<file path="config.mk">
export PLATFORM = ihp-sg13g2
export DESIGN_NAME = line_loader
export DESIGN_NICKNAME = d
export VERILOG_FILES = /design/src/rtl/line_loader.sv
export SDC_FILE = /design/constraint.sdc
export NUM_CORES = 1
export LEC_CHECK = 0
export BUFFER_PORTS_ARGS = -buffer_cell sg13g2_buf_2
export CAP_MARGIN = 40
export CORE_MARGIN = 20
export CORE_UTILIZATION = 57
export CTS_CLUSTER_SIZE = 4
export DETAILED_ROUTE_END_ITERATION = 6
export PLACE_DENSITY = 0.94
export SLEW_MARGIN = 25
export SYNTH_ARGS = -nofsm -noshare
export SYNTH_HDL_FRONTEND = slang
export SYNTH_SLANG_ARGS = --single-unit
</file>
<file path="constraint.sdc">
create_clock -name clk -period 1.55 [get_ports clk]
set_input_delay 0.0775 -clock clk [delete_from_list [all_inputs] [get_ports clk]]
set_output_delay 0.0775 -clock clk [all_outputs]
set_load 0.05 [all_outputs]
</file>
<file path="src/rtl/line_loader.sv">
// Packs an ASCII byte stream into 16-bit char-pair words and records a {len,start} pointer for each closed line.
// Latency: a word is written the cycle after its rhs byte is accepted; the pointer is written on the next cycle.
// Backpressure: in_ready drops during WRITE/COMMIT, in IDLE, and permanently once FULL.
module line_loader (
    input  logic        clk,
    input  logic        rst,
    input  logic        enable,
    input  logic        in_valid,
    input  logic [7:0]  in_data,
    input  logic        in_last,
    output logic        in_ready,
    output logic        mem_we,
    output logic [9:0]  mem_addr,
    output logic [15:0] mem_din,
    output logic        ptr_we,
    output logic [7:0]  ptr_idx,
    output logic [19:0] ptr_data,
    output logic [7:0]  lines_written,
    output logic        overflow,
    output logic [3:0]  which_state
);

    typedef enum logic [3:0] {
        S_IDLE   = 4'd0,
        S_LHS    = 4'd1,
        S_RHS    = 4'd2,
        S_WRITE  = 4'd3,
        S_COMMIT = 4'd4,
        S_FULL   = 4'd5
    } state_t;

    // 10'h3FF is the read side's idle address, so the last writable word is 10'h3FE.
    localparam logic [9:0] LAST_ADDR = 10'h3FE;

    state_t      r_state;
    state_t      w_next;
    logic [7:0]  r_lhs;
    logic [7:0]  r_rhs;
    logic        r_close;
    logic [9:0]  r_wr_addr;
    logic [9:0]  r_line_start;
    logic [9:0]  r_line_len;
    logic [7:0]  r_lines;
    logic        r_overflow;
    logic        w_accept;
    logic        w_at_last_addr;
    logic        w_lines_max;

    assign w_accept       = in_valid & in_ready;
    assign w_at_last_addr = (r_wr_addr == LAST_ADDR);
    assign w_lines_max    = (r_lines == 8'd255);

    assign mem_addr      = r_wr_addr;
    assign mem_din       = {r_lhs, r_rhs};
    assign ptr_idx       = r_lines;
    assign ptr_data      = {r_line_len, r_line_start};
    assign lines_written = r_lines;
    assign overflow      = r_overflow;
    assign which_state   = r_state;

    always_ff @(posedge clk) begin
        if (rst) begin
            r_state <= S_IDLE;
        end else begin
            r_state <= w_next;
        end
    end

    always_comb begin
        w_next   = r_state;
        in_ready = 1'b0;
        mem_we   = 1'b0;
        ptr_we   = 1'b0;
        case (r_state)
            S_IDLE: begin
                if (enable) begin
                    w_next = S_LHS;
                end
            end
            S_LHS: begin
                in_ready = 1'b1;
                if (w_accept) begin
                    w_next = in_last ? S_WRITE : S_RHS;
                end
            end
            S_RHS: begin
                in_ready = 1'b1;
                if (w_accept) begin
                    w_next = S_WRITE;
                end
            end
            S_WRITE: begin
                mem_we = 1'b1;
                // A closing word still gets its pointer before the block stops.
                if (r_close) begin
                    w_next = S_COMMIT;
                end else if (w_at_last_addr) begin
                    w_next = S_FULL;
                end else begin
                    w_next = S_LHS;
                end
            end
            S_COMMIT: begin
                ptr_we = 1'b1;
                w_next = (r_overflow || w_lines_max) ? S_FULL : S_LHS;
            end
            S_FULL: begin
                w_next = S_FULL;
            end
            default: begin
                w_next = S_IDLE;
            end
        endcase
    end

    always_ff @(posedge clk) begin
        if (rst) begin
            r_lhs        <= 8'd0;
            r_rhs        <= 8'd0;
            r_close      <= 1'b0;
            r_wr_addr    <= 10'd0;
            r_line_start <= 10'd0;
            r_line_len   <= 10'd0;
            r_lines      <= 8'd0;
            r_overflow   <= 1'b0;
        end else begin
            case (r_state)
                S_LHS: begin
                    if (w_accept) begin
                        r_lhs <= in_data;
                        if (in_last) begin
                            r_rhs   <= in_data;
                            r_close <= 1'b1;
                        end else begin
                            r_close <= 1'b0;
                        end
                    end
                end
                S_RHS: begin
                    if (w_accept) begin
                        r_rhs   <= in_data;
                        r_close <= in_last;
                    end
                end
                S_WRITE: begin
                    r_line_len <= r_line_len + 10'd1;
                    // Hold the address at the last legal word rather than stepping onto the reserved one.
                    if (w_at_last_addr) begin
                        r_overflow <= 1'b1;
                    end else begin
                        r_wr_addr <= r_wr_addr + 10'd1;
                    end
                end
                S_COMMIT: begin
                    r_line_start <= r_wr_addr;
                    r_line_len   <= 10'd0;
                    r_close      <= 1'b0;
                    if (!w_lines_max) begin
                        r_lines <= r_lines + 8'd1;
                    end
                end
                default: begin
                end
            endcase
        end
    end

endmodule

</file>
<file path="ihp-sg13g2_excerpts/config.mk">
# From ihp-sg13g2/config.mk (excerpt)
# A value set with ?= is a default, which the design's own settings replace.
export DONT_USE_CELLS += \
sg13g2_lgcp_1 \
sg13g2_sighold \
sg13g2_slgcp_1 \
sg13g2_dfrbp_2
export MIN_ROUTING_LAYER    ?= Metal2
export MAX_ROUTING_LAYER    ?= Metal5
</file>
<file path="ihp-sg13g2_excerpts/tech.lef">
# From ihp-sg13g2/lef/sg13g2_tech.lef (excerpt)
LAYER Metal1
  TYPE ROUTING ;
  DIRECTION HORIZONTAL ;
  PITCH 0.42 ;
  WIDTH 0.16 ;
END Metal1
LAYER Metal2
  TYPE ROUTING ;
  DIRECTION VERTICAL ;
  PITCH 0.48 ;
  WIDTH 0.20 ;
END Metal2
LAYER Metal3
  TYPE ROUTING ;
  DIRECTION HORIZONTAL ;
  PITCH 0.42 ;
  WIDTH 0.20 ;
END Metal3
LAYER Metal4
  TYPE ROUTING ;
  DIRECTION VERTICAL ;
  PITCH 0.48 ;
  WIDTH 0.20 ;
END Metal4
LAYER Metal5
  TYPE ROUTING ;
  DIRECTION HORIZONTAL ;
  PITCH 0.42 ;
  WIDTH 0.20 ;
END Metal5
# From ihp-sg13g2/lef/sg13g2_stdcell.lef (excerpt)
SITE CoreSite
  CLASS CORE ;
  SIZE 0.48 BY 3.78 ;
END CoreSite
</file>
<file path="ihp-sg13g2_excerpts/setRC.tcl">
# From ihp-sg13g2/setRC.tcl (excerpt)
# Resistance in kohm and capacitance in pF, per um of wire. Final timing uses extracted values instead.
set_layer_rc -layer Metal2 -resistance 2.53519E-03 -capacitance 1.69121E-04
set_layer_rc -layer Metal3 -resistance 1.54329E-03 -capacitance 1.82832E-04
set_layer_rc -layer Metal4 -resistance 6.31424E-04 -capacitance 1.66454E-04
set_layer_rc -layer Metal5 -resistance 6.84051E-04 -capacitance 8.57431E-05
set_wire_rc -signal -resistance 2.07259E-03 -capacitance 1.73072E-04
set_wire_rc -clock -resistance 2.48603E-03 -capacitance 1.44812E-04
</file>
<file path="ihp-sg13g2_excerpts/cells.lib">
/* An excerpt, not the whole library; the values are those that the flow read. It holds, for a
   selection of cell families, the type with the most total area after synthesis of run 1. It also
   covers part of the worst setup path after synthesis of run 1. Delay tables are given for some
   arcs of that path, cut to the rows and columns near its slews and loads. The other tables are
   samples, cut to their first index points. Other cells, attributes and tables are omitted. */
/* ihp-sg13g2/lib/sg13g2_stdcell_typ_1p20V_25C.lib */
library (sg13g2_stdcell_typ_1p20V_25C) {
  delay_model : table_lookup;
  capacitive_load_unit (1,pf);
  leakage_power_unit : "1pW";
  time_unit : "1ns";
  voltage_unit : "1V";
  input_threshold_pct_fall : 50;
  input_threshold_pct_rise : 50;
  nom_temperature : 25;
  nom_voltage : 1.2;
  output_threshold_pct_fall : 50;
  output_threshold_pct_rise : 50;
  slew_lower_threshold_pct_fall : 20;
  slew_lower_threshold_pct_rise : 20;
  slew_upper_threshold_pct_fall : 80;
  slew_upper_threshold_pct_rise : 80;
  operating_conditions (sg13g2_stdcell_typ_1p20V_25C) {
    process : 1;
    temperature : 25;
    voltage : 1.2;
  }
  power_lut_template (POWER_7x7ds1) {
    variable_1 : input_transition_time;
    variable_2 : total_output_net_capacitance;
  }
  lu_table_template (TIMING_DELAY_7x7ds1) {
    variable_1 : input_net_transition;
    variable_2 : total_output_net_capacitance;
  }
  power_lut_template (passive_POWER_7x1ds1) {
    variable_1 : input_transition_time;
  }
  cell (sg13g2_a21oi_1) {
    area : 9.072;
    cell_leakage_power : 114.477;
    pin (Y) {
      direction : "output";
      function : "!((A1*A2)+B1)";
      timing () {
        related_pin : "A2";
        timing_sense : negative_unate;
        timing_type : combinational;
        cell_rise (TIMING_DELAY_7x7ds1) {
          index_1 ("0.0966, 0.174, 0.3294");
          index_2 ("0.001, 0.0234");
          values ( \
            "0.0831245, 0.219637", \
            "0.100136, 0.247476", \
            "0.12236, 0.296557" \
          );
        }
      }
    }
    pin (A1) {
      direction : "input";
      capacitance : 0.00301392;
    }
    pin (A2) {
      direction : "input";
      capacitance : 0.00304949;
    }
    pin (B1) {
      direction : "input";
      capacitance : 0.00287829;
    }
  }
  cell (sg13g2_buf_2) {
    area : 9.072;
    pin (X) {
      direction : "output";
      function : "A";
      timing () {
        related_pin : "A";
        timing_sense : positive_unate;
        timing_type : combinational;
        cell_fall (TIMING_DELAY_7x7ds1) {
          index_1 ("0.0966, 0.174, 0.3294");
          index_2 ("0.001, 0.0468");
          values ( \
            "0.0973287, 0.160149", \
            "0.121182, 0.185907", \
            "0.154834, 0.224317" \
          );
        }
      }
    }
    pin (A) {
      direction : "input";
      capacitance : 0.00261926;
    }
  }
  cell (sg13g2_dfrbpq_1) {
    area : 48.9888;
    cell_leakage_power : 510.516;
    pin (Q) {
      direction : "output";
      function : "IQ";
      timing () {
        related_pin : "CLK";
        timing_sense : non_unate;
        timing_type : rising_edge;
        cell_rise (TIMING_DELAY_7x7ds1) {
          index_1 ("0.0186, 0.0966, 0.174");
          index_2 ("0.039, 0.0648, 0.108");
          values ( \
            "0.264872, 0.336742, 0.456284", \
            "0.303134, 0.374646, 0.494267", \
            "0.328671, 0.400172, 0.519756" \
          );
        }
      }
    }
    pin (CLK) {
      direction : "input";
      capacitance : 0.00276968;
      internal_power () {
        rise_power (passive_POWER_7x1ds1) {
          index_1 ("0.0186, 0.0966, 0.174");
          values ( \
            "0.0110468, 0.0106605, 0.0106869" \
          );
        }
      }
    }
    pin (D) {
      direction : "input";
      capacitance : 0.00141962;
    }
    pin (RESET_B) {
      direction : "input";
      capacitance : 0.00508666;
    }
    ff (IQ,IQN) {
      clear : "RESET_B'";
      clocked_on : "CLK";
      next_state : "D";
    }
  }
  cell (sg13g2_inv_1) {
    area : 5.4432;
    pin (Y) {
      direction : "output";
      function : "!(A)";
      timing () {
        related_pin : "A";
        timing_sense : negative_unate;
        timing_type : combinational;
        cell_rise (TIMING_DELAY_7x7ds1) {
          index_1 ("0.0186, 0.0966");
          index_2 ("0.039, 0.0648, 0.108");
          values ( \
            "0.128137, 0.199515, 0.318905", \
            "0.172342, 0.243951, 0.363448" \
          );
        }
      }
    }
    pin (A) {
      direction : "input";
      capacitance : 0.00286745;
    }
  }
  cell (sg13g2_nand2_1) {
    area : 7.2576;
    cell_leakage_power : 81.2456;
    pin (Y) {
      direction : "output";
      function : "!(A*B)";
      internal_power () {
        related_pin : "B";
        rise_power (POWER_7x7ds1) {
          index_1 ("0.0186, 0.0966, 0.174");
          index_2 ("0.001, 0.0234");
          values ( \
            "0.00191815, 0.00206323", \
            "0.00176814, 0.00192937", \
            "0.00188254, 0.00186873" \
          );
        }
      }
    }
    pin (A) {
      direction : "input";
      capacitance : 0.00288593;
    }
    pin (B) {
      direction : "input";
      capacitance : 0.00297812;
    }
  }
  cell (sg13g2_nand4_1) {
    area : 10.8864;
    pin (Y) {
      direction : "output";
      function : "!(A*B*C*D)";
      timing () {
        related_pin : "C";
        timing_sense : negative_unate;
        timing_type : combinational;
        cell_fall (TIMING_DELAY_7x7ds1) {
          index_1 ("0.174, 0.3294");
          index_2 ("0.001, 0.0234, 0.039");
          values ( \
            "0.122763, 0.31317, 0.436788", \
            "0.149237, 0.359991, 0.487556" \
          );
        }
      }
    }
    pin (A) {
      direction : "input";
      capacitance : 0.00287103;
    }
    pin (B) {
      direction : "input";
      capacitance : 0.00301034;
    }
    pin (C) {
      direction : "input";
      capacitance : 0.00302907;
    }
    pin (D) {
      direction : "input";
      capacitance : 0.00299934;
    }
  }
  cell (sg13g2_nor2_1) {
    area : 7.2576;
    cell_leakage_power : 82.9235;
    pin (Y) {
      direction : "output";
      function : "!(A+B)";
    }
    pin (A) {
      direction : "input";
      capacitance : 0.00304068;
    }
    pin (B) {
      direction : "input";
      capacitance : 0.00291906;
    }
  }
  cell (sg13g2_xnor2_1) {
    area : 14.5152;
    cell_leakage_power : 194.767;
    pin (Y) {
      direction : "output";
      function : "!(A^B)";
    }
    pin (A) {
      direction : "input";
      capacitance : 0.00562179;
    }
    pin (B) {
      direction : "input";
      capacitance : 0.00508831;
    }
  }
}
</file>
Word level (Yosys, flattened, before mapping)
Index checks and enable logic that the tools add are counted.

word-level totals
  register bits after elaboration = 60
  input bits = 13
  output and inout port bits = 70
  logic and storage cells = 59

cells by class
  $add $sub $neg = 3
  equality and inequality tests = 11
  multiplexer cells = 20
  bitwise gates (word level) = 3
  reduce and logical (&&, ||, !) cells = 13

operators by type and width
  cell                   number
  $mux 8                 3
  $pmux 4 s6             1
  $add 10x1->10 const B  2
  $pmux 10 s2            1
  $pmux 8 s2             1
  $mux 4                 3
  $eq 10x10->1 const B   1
  $mux 3                 3
  $add 8x1->8 const B    1
  $eq 4x2->1 const B     2
  $eq 4x3->1 const B     2
  $eq 8x8->1 const B     1
  $ne 2x2->1 const B     4
  $reduce_and 2->1       4
  $mux 1                 7
  $reduce_and 3->1       2
  $eq 4x1->1 const B     1
  $logic_not 4->1        1
  $reduce_and 4->1       1
  $reduce_bool 2->1      2
  $pmux 1 s3             1
  $reduce_bool 3->1      1
  $not 1->1              2
  $reduce_or 2->1        1
  2 further kinds        2

Depth between registers and ports, before layout
Gate-level depths: netlist of run 1.

  depth in word-level cells = 6
  depth in mapped cells = 7
  depth with buffers taken out = 5

Least setup slack after synthesis of run 1
OpenSTA, ideal clock, no wires.

  path type = reg-to-reg
  from = register r_state[1], in the netlist which_state[1]
  to = register r_overflow, in the netlist overflow
  setup time = 126 ps
  arrival time = 1195 ps
  required time = 1424 ps
  setup slack = 229 ps
  stages on the path, launching flop included = 7
  path buffers = 2
  clock period less this slack = 1321 ps
  path through = dfrbpq_1 buf_8 nand3b_1 buf_2 inv_1 nand4_1 a21oi_1

between the ends
  word-level cells in the longest chain between the ends = 2

ends and longest elaborated chain
  what                        RTL line  text
  from (decl)                 35        state_t r_state;
  from (signal assigned)      65        r_state <= w_next;
  $eq 4x2->1                  127       case (r_state)
  $reduce_and 2->1 (no line)  --
  to (signal assigned)        125       r_overflow <= 1'b0;
  to (signal assigned)        149       r_overflow <= 1'b1;
  to (decl)                   44        logic r_overflow;

Every way passes these cells.
A chain may end at the register's enable or synchronous reset.

Worst setup path after layout of run 1
  from = register r_state[1], in the netlist which_state[1]
  to = output ptr_we

between the ends
  word-level cells in the longest chain between the ends = 2

ends and longest elaborated chain
  what        RTL line  text
  $eq 4x3->1  74        case (r_state)
  $mux 1      74
  to (decl)   15        output logic ptr_we,

Every way passes these cells.

Cells and area after synthesis of run 1, for the excerpt's cell types
instances and area
  cell              number  area of all instances (sq um)
  dfrbpq_1          59      2890.3
  nand2_1           62      450.0
  a21oi_1           40      362.9
  xnor2_1           18      261.3
  nor2_1            31      225.0
  inv_1             18      98.0
  nand4_1           7       76.2
  buf_2             2       18.1
  other types (20)  82      852.8
  total             319     5234.5

Slew, load and delay along the worst setup path after synthesis of run 1
OpenSTA, ideal clock, no wires.

start of the path
  path type = reg-to-reg
  launch clock arrival = 0.0000 ns

arcs
  cell      pins      edges         input transition (ns)  load (pF)  arc delay (ns)  arrival at the output (ns)
  dfrbpq_1  CLK to Q  rise to rise  0.0000                 0.0587     0.3107          0.3107
  buf_8     A to X    rise to rise  0.2446                 0.0328     0.1478          0.4585
  nand3b_1  C to Y    rise to fall  0.0398                 0.0104     0.1251          0.5836
  buf_2     A to X    fall to fall  0.1146                 0.0285     0.1409          0.7245
  inv_1     A to Y    fall to rise  0.0576                 0.0562     0.1979          0.9224
  nand4_1   C to Y    rise to fall  0.2337                 0.0060     0.1776          1.1000
  a21oi_1   A2 to Y   fall to rise  0.1396                 0.0014     0.0952          1.1951

end of the path
  arrival time = 1.1951 ns
  required time = 1.4238 ns
  setup slack = 0.2287 ns

==> results, run 1 <==
- The clock period could shrink to roughly 1.3 ns.
- For the pin with the worst max-slew slack, the measured transition is 0.361 ns.
- The normalized max-slew margin is 0.856.
- Synthesis produced a netlist whose cell count is 319.
- The reg-to-reg critical path startpoint is which_state[1].
- Timing would allow up to 750 MHz.
- The peak supply drop is 7.54 mV.
- Measured in cells, the most critical reg-to-reg path has a length of 6.
- Pin placement for this block handled 83 I/O pins.
- The checks that failed: fanout limit.
- The class of the worst hold path is primary input to flop.
- The worst stage delay on the critical path is 0.23 ns.
- The critical path arrival is 1.26 ns.
- Counting the buffers created by CTS gives 17.
- The critical path endpoint category is an output port.
- In the final layout, the share of cells above drive strength 1 is 0.209.
- The post-route fraction of the period consumed by the critical path is 0.860.
- The mux share of post-synthesis cell area is 0.0177.
- The first-pass iteration count of the detailed router is 4.
- The number of setup violations in the final report is 0.
- The maximum level of the CTS H-tree is 4.
- The slowest stage of the critical path is the sg13g2_dfrbpq_1 cell.
- In this run the clock root is driven by a sg13g2_buf_4.
- Traced cell by cell, the critical path runs through nor2b_1, nand2_2, inv_1, buf_2.
- The clock latency of the later-clocked register in the worst-skew pair is 0.33 ns.
- The sum of negative setup slack is 0 ns.
- The synthesized-area fraction occupied by ao, oa, aoi and oai cells is 0.0856.
- The combinational family with the most area after synthesis is simple AND/OR/NAND/NOR gates.
- The max-fanout violation count is 1.
- The type of element launching the critical path is a flop.
- For this run, the share of the core covered by cells in the final layout is 0.795.
- The finished cells cover 0.00689 sq mm.
- The initial antenna violation count is 0.
- The first-pass GRT wire length is 17,600 um.
- The final instance count without filler cells is 483.
- At the end of routability-driven placement, the weighted congestion stood at 0.517.
- The y dimension of the die is between 100 and 150 um.
- The antenna diode count is 0.
- The path type of the worst setup path is flop to output port.
- The reported max-cap violation count is 0.
- The number of clock sinks is between 50 and 60.
- The part of the Yosys area used for sequential elements is 0.552.
- The total global-route track usage is 0.0894.
- In this run the worst setup path begins at which_state[1].
- Entering global routing, the biggest net connects 17 pins.
- The cell count after placement is 451.
- Of the total synthesized cell area, the portion taken by AND, OR, NAND and NOR gates is 0.233.
- The die covers 0.0184 sq mm.
- The number of vias per cell after detailed routing is 5.49.
- The final antenna-violating net count is 0.
- The remaining global-route overflow is 0.
- Across the routed clock network, the largest skew measured is roughly 0.0024 ns.
- The routed wire length is 11,300 um.
- The XOR/XNOR share of the synthesized area is 0.0499.
- The post-synthesis area per instance is around 16 sq um.
- The run finished, with violations left.
- The total number of tap cells is 0.
- The number of endpoints with negative hold slack in the final report is 0.
- In this run the worst setup path terminates at ptr_we.
- Detailed placement ended at an HPWL of a little under 9000 um.
- No sink is reached through more buffers than the 2 on the longest clock path.
- The highest net fanout along the worst path is 8.
- After detailed placement, the total cell area comes to 0.00631 sq mm.
- The leakage power figure is 154 nW.
- The total area inside the core boundary comes to ~0.0087 sq mm.
- The capturing point of the worst reg2reg path is r_line_len[5].
- Setup repair after global routing left no endpoint under its margin.
- The number of synthesis warnings is 1.
- For this block, the initial DRC count from the detailed router was 210.
- The slack of the worst reg-to-reg path is between 0.2 and 0.3 ns.
- From synthesis to final layout, the design area changed by 31.6%.
- At the end of the flow, the number of nets in the layout was 493.
- The via count is around 2,700.
- The netlist area before placement is 0.00523 sq mm.
- The via count of the first global-routing pass is 2,689.
- Clock-pin slew was measured on the worst setup and hold paths at about 0.030 ns.
- The initial utilization of the core area, before any placement, comes to 0.604.
- After detailed routing, the number of remaining DRC violations is 0.
- The TritonCTS clock tree is done.
- Data on the critical path is required at its endpoint by 1.47 ns.
- For this design the ratio of total power to cell area is about 500 mW/mm^2.
- The count of buffers added by post-CTS timing repair for setup is 0.
- The number of buffers added on ports is 81.
- The number of register bits inferred by synthesis is 59.
- The mean routed wirelength per cell is between 20 and 25 um.
- The placement row count is 24.
- The count of cell types in the netlist is 28.
- The number of max-slew violations in the final report was 0.
- The die outline width is ~140 um.
-- what timing repair did --
item                                    CTS  global route
resized for setup                         0             1
hold buffers                             10             0
endpoints found under the hold margin    20             0
endpoints found under the setup margin    0             1
-- cells in the mapped netlist, drive strengths merged --
cell type	n	area [sq um]
or2	1	9.07
nor2	31	225
nor2b	7	63.5
buf	24	210
tiehi	1	7.26
nor4	11	131
mux4	1	38.1
a221oi	1	14.5
dfrbpq	59	2890
a21oi	40	363
nand3	4	36.3
nand2	62	450
and2	1	9.07
and3	1	12.7
o21ai	5	45.4
or4	1	14.5
a21o	2	25.4
inv	18	98.0
xnor2	18	261
nand2b	5	45.4
tielo	1	7.26
nand4	7	76.2
nand3b	3	38.1
nor3	12	109
mux2	3	54.4
-- critical path, delay by kind of cell, from the launching register on --
family                 cells  cell delay (ns)
buffers and inverters      2             0.35
flip-flops                 1             0.23
AND/OR/NAND/NOR            2             0.35
-- report_power, final --
group	switching [mW]	internal [mW]	total [mW]
Combinational	0.136	0.0662	0.202
Sequential	0.0105	2.09	2.10
Clock	0.429	0.785	1.21
Total	0.576	2.94	3.52
-- cell type report --
type                            count  area (sq um)
Sequential cell                    59          2890
Multi-Input combinational cell    216          2020
Fill cell                         371          1770
Timing Repair Buffer              108          1020
Tie cell                           60           435
Clock buffer                       17           392
Inverter                           18          98.0
Clock inverter                      5          27.2
-- flip-flops by register name, summed over array words and instances (netlist names) --
register	flops
lines_written	8
mem_addr	10
overflow	1
r_close	1
r_lhs	8
r_line_len	10
r_line_start	10
r_rhs	8
which_state	3
-- layout by cell type, fill, tap and decap left out --
| cell | instances |
|---|---|
| sg13g2_buf_2 | 82 |
| sg13g2_nand2_1 | 61 |
| sg13g2_dfrbpq_1 | 59 |
| sg13g2_tiehi | 59 |
| sg13g2_a21oi_1 | 40 |
| sg13g2_nor2_1 | 31 |
| sg13g2_inv_1 | 23 |
| sg13g2_xnor2_1 | 18 |
| sg13g2_buf_8 | 16 |
| sg13g2_buf_1 | 16 |
| sg13g2_nor3_1 | 12 |
| sg13g2_nor4_1 | 10 |
| sg13g2_dlygate4sd3_1 | 10 |
| sg13g2_nor2b_1 | 7 |
| sg13g2_nand4_1 | 7 |
| sg13g2_nand2b_1 | 5 |
| sg13g2_o21ai_1 | 5 |
| sg13g2_nand3_1 | 4 |
| sg13g2_nand3b_1 | 3 |
| sg13g2_mux2_1 | 3 |
| sg13g2_a21o_1 | 2 |
| sg13g2_nand2_2 | 1 |
| sg13g2_or2_1 | 1 |
| sg13g2_or4_1 | 1 |
| sg13g2_nor4_2 | 1 |
| sg13g2_mux4_1 | 1 |
| sg13g2_a221oi_1 | 1 |
| sg13g2_and2_1 | 1 |
| sg13g2_and3_1 | 1 |
| sg13g2_tielo | 1 |
| sg13g2_buf_4 | 1 |
-- per-stage QoR --
step | setup slack (ns) | total power [mW] | hold slack [ns]
after floorplan | 0.229 | 2.25 | 0.183
after global placement | 0.314 | 2.30 | 0.233
after detailed placement | 0.225 | 2.30 | 0.238
after CTS | 0.0963 | 3.54 | 0.0264
after global routing | 0.0974 | 3.63 | 0.0220
final | 0.216 | 3.52 | 0.0404
-- worst min path at each step --
stage / start / end / slack, ns / depth (start not counted)
floorplan: in_data[0] / r_lhs[0] / 0.18 / 2
global placement: rst / lines_written[2] / 0.23 / 2
detailed placement: rst / lines_written[2] / 0.24 / 2
CTS: in_last / r_close / 0.03 / 3
global route: in_last / r_close / 0.02 / 3
finish: in_last / r_close / 0.04 / 3
-- cells by family after synthesis --
family | count (synthesis)
other | 2
muxes | 4
and+or+nand+nor | 146
xor gates and xnor gates | 18
AOI/OAI and AO/OA | 48
buffers and inverters | 42
DFF | 59
-- routing by layer --
| metal | GRT usage | share of wire | up-vias | routed length (um) |
|---|---|---|---|---|
| Metal5 | 0 | 0 | - | 0 |
| Metal4 | 0.00753 | 0.071 | 0 | 798 |
| Metal3 | 0.120 | 0.39 | 120 | 4370 |
| Metal2 | 0.248 | 0.54 | 1170 | 6110 |
| Metal1 | - | - | 1361 | - |
Note: power is estimated with default switching activity, not from simulation.
==> run 2, diff against run 1 <==
BUFFER_PORTS_ARGS = default   (was -buffer_cell sg13g2_buf_2)
CORE_MARGIN = 35   (was 20)
CORE_UTILIZATION = 60   (was 57)
DONT_BUFFER_PORTS = 1   (was default)
PLACE_DENSITY = 0.79   (was 0.94)
==> run 2 against run 1 <==
  * The flow still finishes with violations (fanout limit)
  * Core utilization down 0.52 points
  * Hold slack worse by 0.0010 ns
  * Clock-buffer cell count unchanged
  * Non-clock buffer count down 49
  * Sequential cell count unchanged
  * Register-to-register slack worse by 0.04 ns
  * Via count down 8.8%
  * Final area down 7.2%
  * Global-route usage down 3.1 points
==> results, run 2 (synthesized netlist as in run 1, its figures left out) <==
- The number of vias per cell after detailed routing is 5.57.
- The remaining routing DRC violations is 0.
- The die outline width is ~160 um.
- The worst register-to-register path begins at which_state[0].
- The worst setup path is launched from a flop.
- The normalized max-slew margin is 0.798.
- The peak supply drop is between 8 and 9 mV.
- The floorplan step set the die height to roughly 160 um.
- The flow inserted 0 tap cells.
- The number of max-slew violations in the final report was 0.
- After layout, the worst setup slack is 0.145 ns.
- The flow ran to the end, but the final reports show violations.
- TritonCTS built the clock tree.
- The worst hold path passes through 3 cells.
- The number of nets in the layout is 444.
- 0 antenna diodes ended up in the layout.
- The initial antenna violation count was 0.
- The number of endpoints with negative hold slack in the final report is 0.
- Routability-driven placement finished with a final weighted congestion of between 0.5 and 0.6.
- Entering global routing, the biggest net connects 50 pins.
- The via count is 2,417.
- The capturing point of the worst reg2reg path is r_lhs[7].
- The final hold slack is slightly below 0.04 ns.
- Setup repair after global routing left no endpoint under its margin.
- The number of clock buffers added by TritonCTS is 17.
- The critical path arrival is 1.33 ns.
- The leakage power figure is 138 nW.
- The half-perimeter wire length after detailed placement is 8730 um.
- For the final database, setup skew stands at around 0.0028 ns.
- In the final timing run, aggregate negative setup slack is 0 ns.
- After the flow finishes, the layout carries non-filler instances totaling 434.
- The placement row count is 23.
- The number of clock sinks is 59.
- The core region is ~0.0081 sq mm.
- Of the cells placed in the final design, the portion with a size suffix greater than 1 is 0.0461.
- The worst register-to-register path has a setup slack of roughly 0.22 ns.
- After detailed placement, the design holds a cell count of 393.
- Clock tree synthesis selected as its root buffer the cell sg13g2_buf_4.
- STA classifies the critical path endpoint as an output port.
- The logic depth of the worst register-to-register path is 5.
- The class of the worst hold path is primary input to flop.
- The total overflow left after global routing is 0.
- Setup violations remaining at the end of the flow were counted as 0.
- The area growth from synthesis to layout is 22.2%.
- For this design the top-level I/O count stands at 83.
- The mean routed wirelength per cell is 26.4 um.
- The buffer depth of the longest clock path is 2.
- The clock latency of the later-clocked register in the worst-skew pair is 0.33 ns.
- The H-tree generated during clock tree synthesis spans 4 levels.
- The first-iteration detailed-routing DRC count is between 100 and 150.
- For this block, the routed nets add up to 11,500 um of wire.
- After clock tree synthesis, the clock-pin slew on the worst setup and hold paths is 0.03 ns.
- The endpoint required time on the critical path is between 1 and 1.5 ns.
- Port buffering added 0 buffers.
- The design draws approximately 3.5 mW.
- The max-fanout violation count is 1.
- Dividing the final minimum period by the clock period gives 0.907.
- In the layout the commonest cells are 62 x sg13g2_nand2_1, 59 x sg13g2_dfrbpq_1, 59 x sg13g2_tiehi.
- The via count of the first global-routing pass is about 2,400.
- Along the worst path, the maximum fanout reaches 8.
- After clock tree synthesis, the setup repair step added 0 buffers.
- For this run, the total global-route usage over all layers was measured as 0.0581.
- The reported max-cap violation count is 0.
- The setup path with the least slack is of type flop to output port.
- The first global-routing pass estimated 16,900 um of wire.
- The worst hold path begins at in_valid.
- For this run, the detailed router's first-pass iteration total came to 4.
- The worst path needs 1.41 ns of the cycle, external delays included.
- The checks that failed: fanout limit.
- The end point of the most critical hold path is which_state[0].
- The power density relative to cell area is roughly 550 mW/mm^2.
- For this run, the top clock speed supported by timing is 712 MHz.
- The final antenna-violating net count is 0.
- The floorplan die area is 0.0267 sq mm.
- The most common library cell in the layout ignoring fill and taps is sg13g2_nand2_1.
- Timing analysis after detailed placement gives a worst setup slack of 0.251 ns.
- The effective utilization at floorplan is 0.647.
- At the pin with the least slew margin, the transition time is 0.507 ns.
## run 2: worst max path at each step
stage                   startpoint  cells past startpoint             to
global placement    which_state[0]                      5       r_lhs[3]
finish              which_state[1]                      4         ptr_we
CTS                            rst                      5  r_line_len[4]
detailed placement  which_state[0]                      5       r_lhs[7]
floorplan           which_state[1]                      6       overflow
global route        which_state[1]                      4         ptr_we
## run 2: stage by stage
step | utilization | cell area, sq um
6_report | 0.790 | 6400
3_5_place_dp | 0.709 | 5740
2_1_floorplan | - | 5660
5_1_grt | 0.790 | 6400
3_3_place_gp | 0.709 | 5740
4_1_cts | 0.783 | 6340
## run 2: area by class of cell
class / instances / area [sq um]
tie cells: 60 / 435
inverters: 18 / 98.0
flip-flops and latches: 59 / 2890
multi-input cells: 216 / 2020
clock buffers: 17 / 392
fillers: 337 / 1700
clock inverters: 5 / 27.2
repair buffers: 59 / 532
## run 2: per-layer routing
layer / track usage / wire (um) / up-vias
Metal5: 0 / 0 / -
Metal4: 0 / 214 / 0
Metal3: 0.0933 / 5210 / 49
Metal2: 0.144 / 6060 / 1106
Metal1: - / - / 1262
## run 2: where the power goes
group	switching (mW)	total, mW	internal [mW]
clock network	0.435	1.22	0.785
logic	0.0988	0.148	0.0490
registers	0.0429	2.13	2.09
total	0.576	3.50	2.93
## run 2: worst max-delay path, stage by stage (launching register included)
cell and delay [ns]:
sg13g2_dfrbpq_1 0.24, sg13g2_nor2b_1 0.18, sg13g2_nand2_1 0.16, sg13g2_inv_1 0.16, sg13g2_buf_1 0.25
## run 2: repair_timing
item	in CTS	in global routing
resized for setup	0	1
endpoints found under the hold margin	49	0
hold buffers	11	0
setup endpoints to repair	0	1
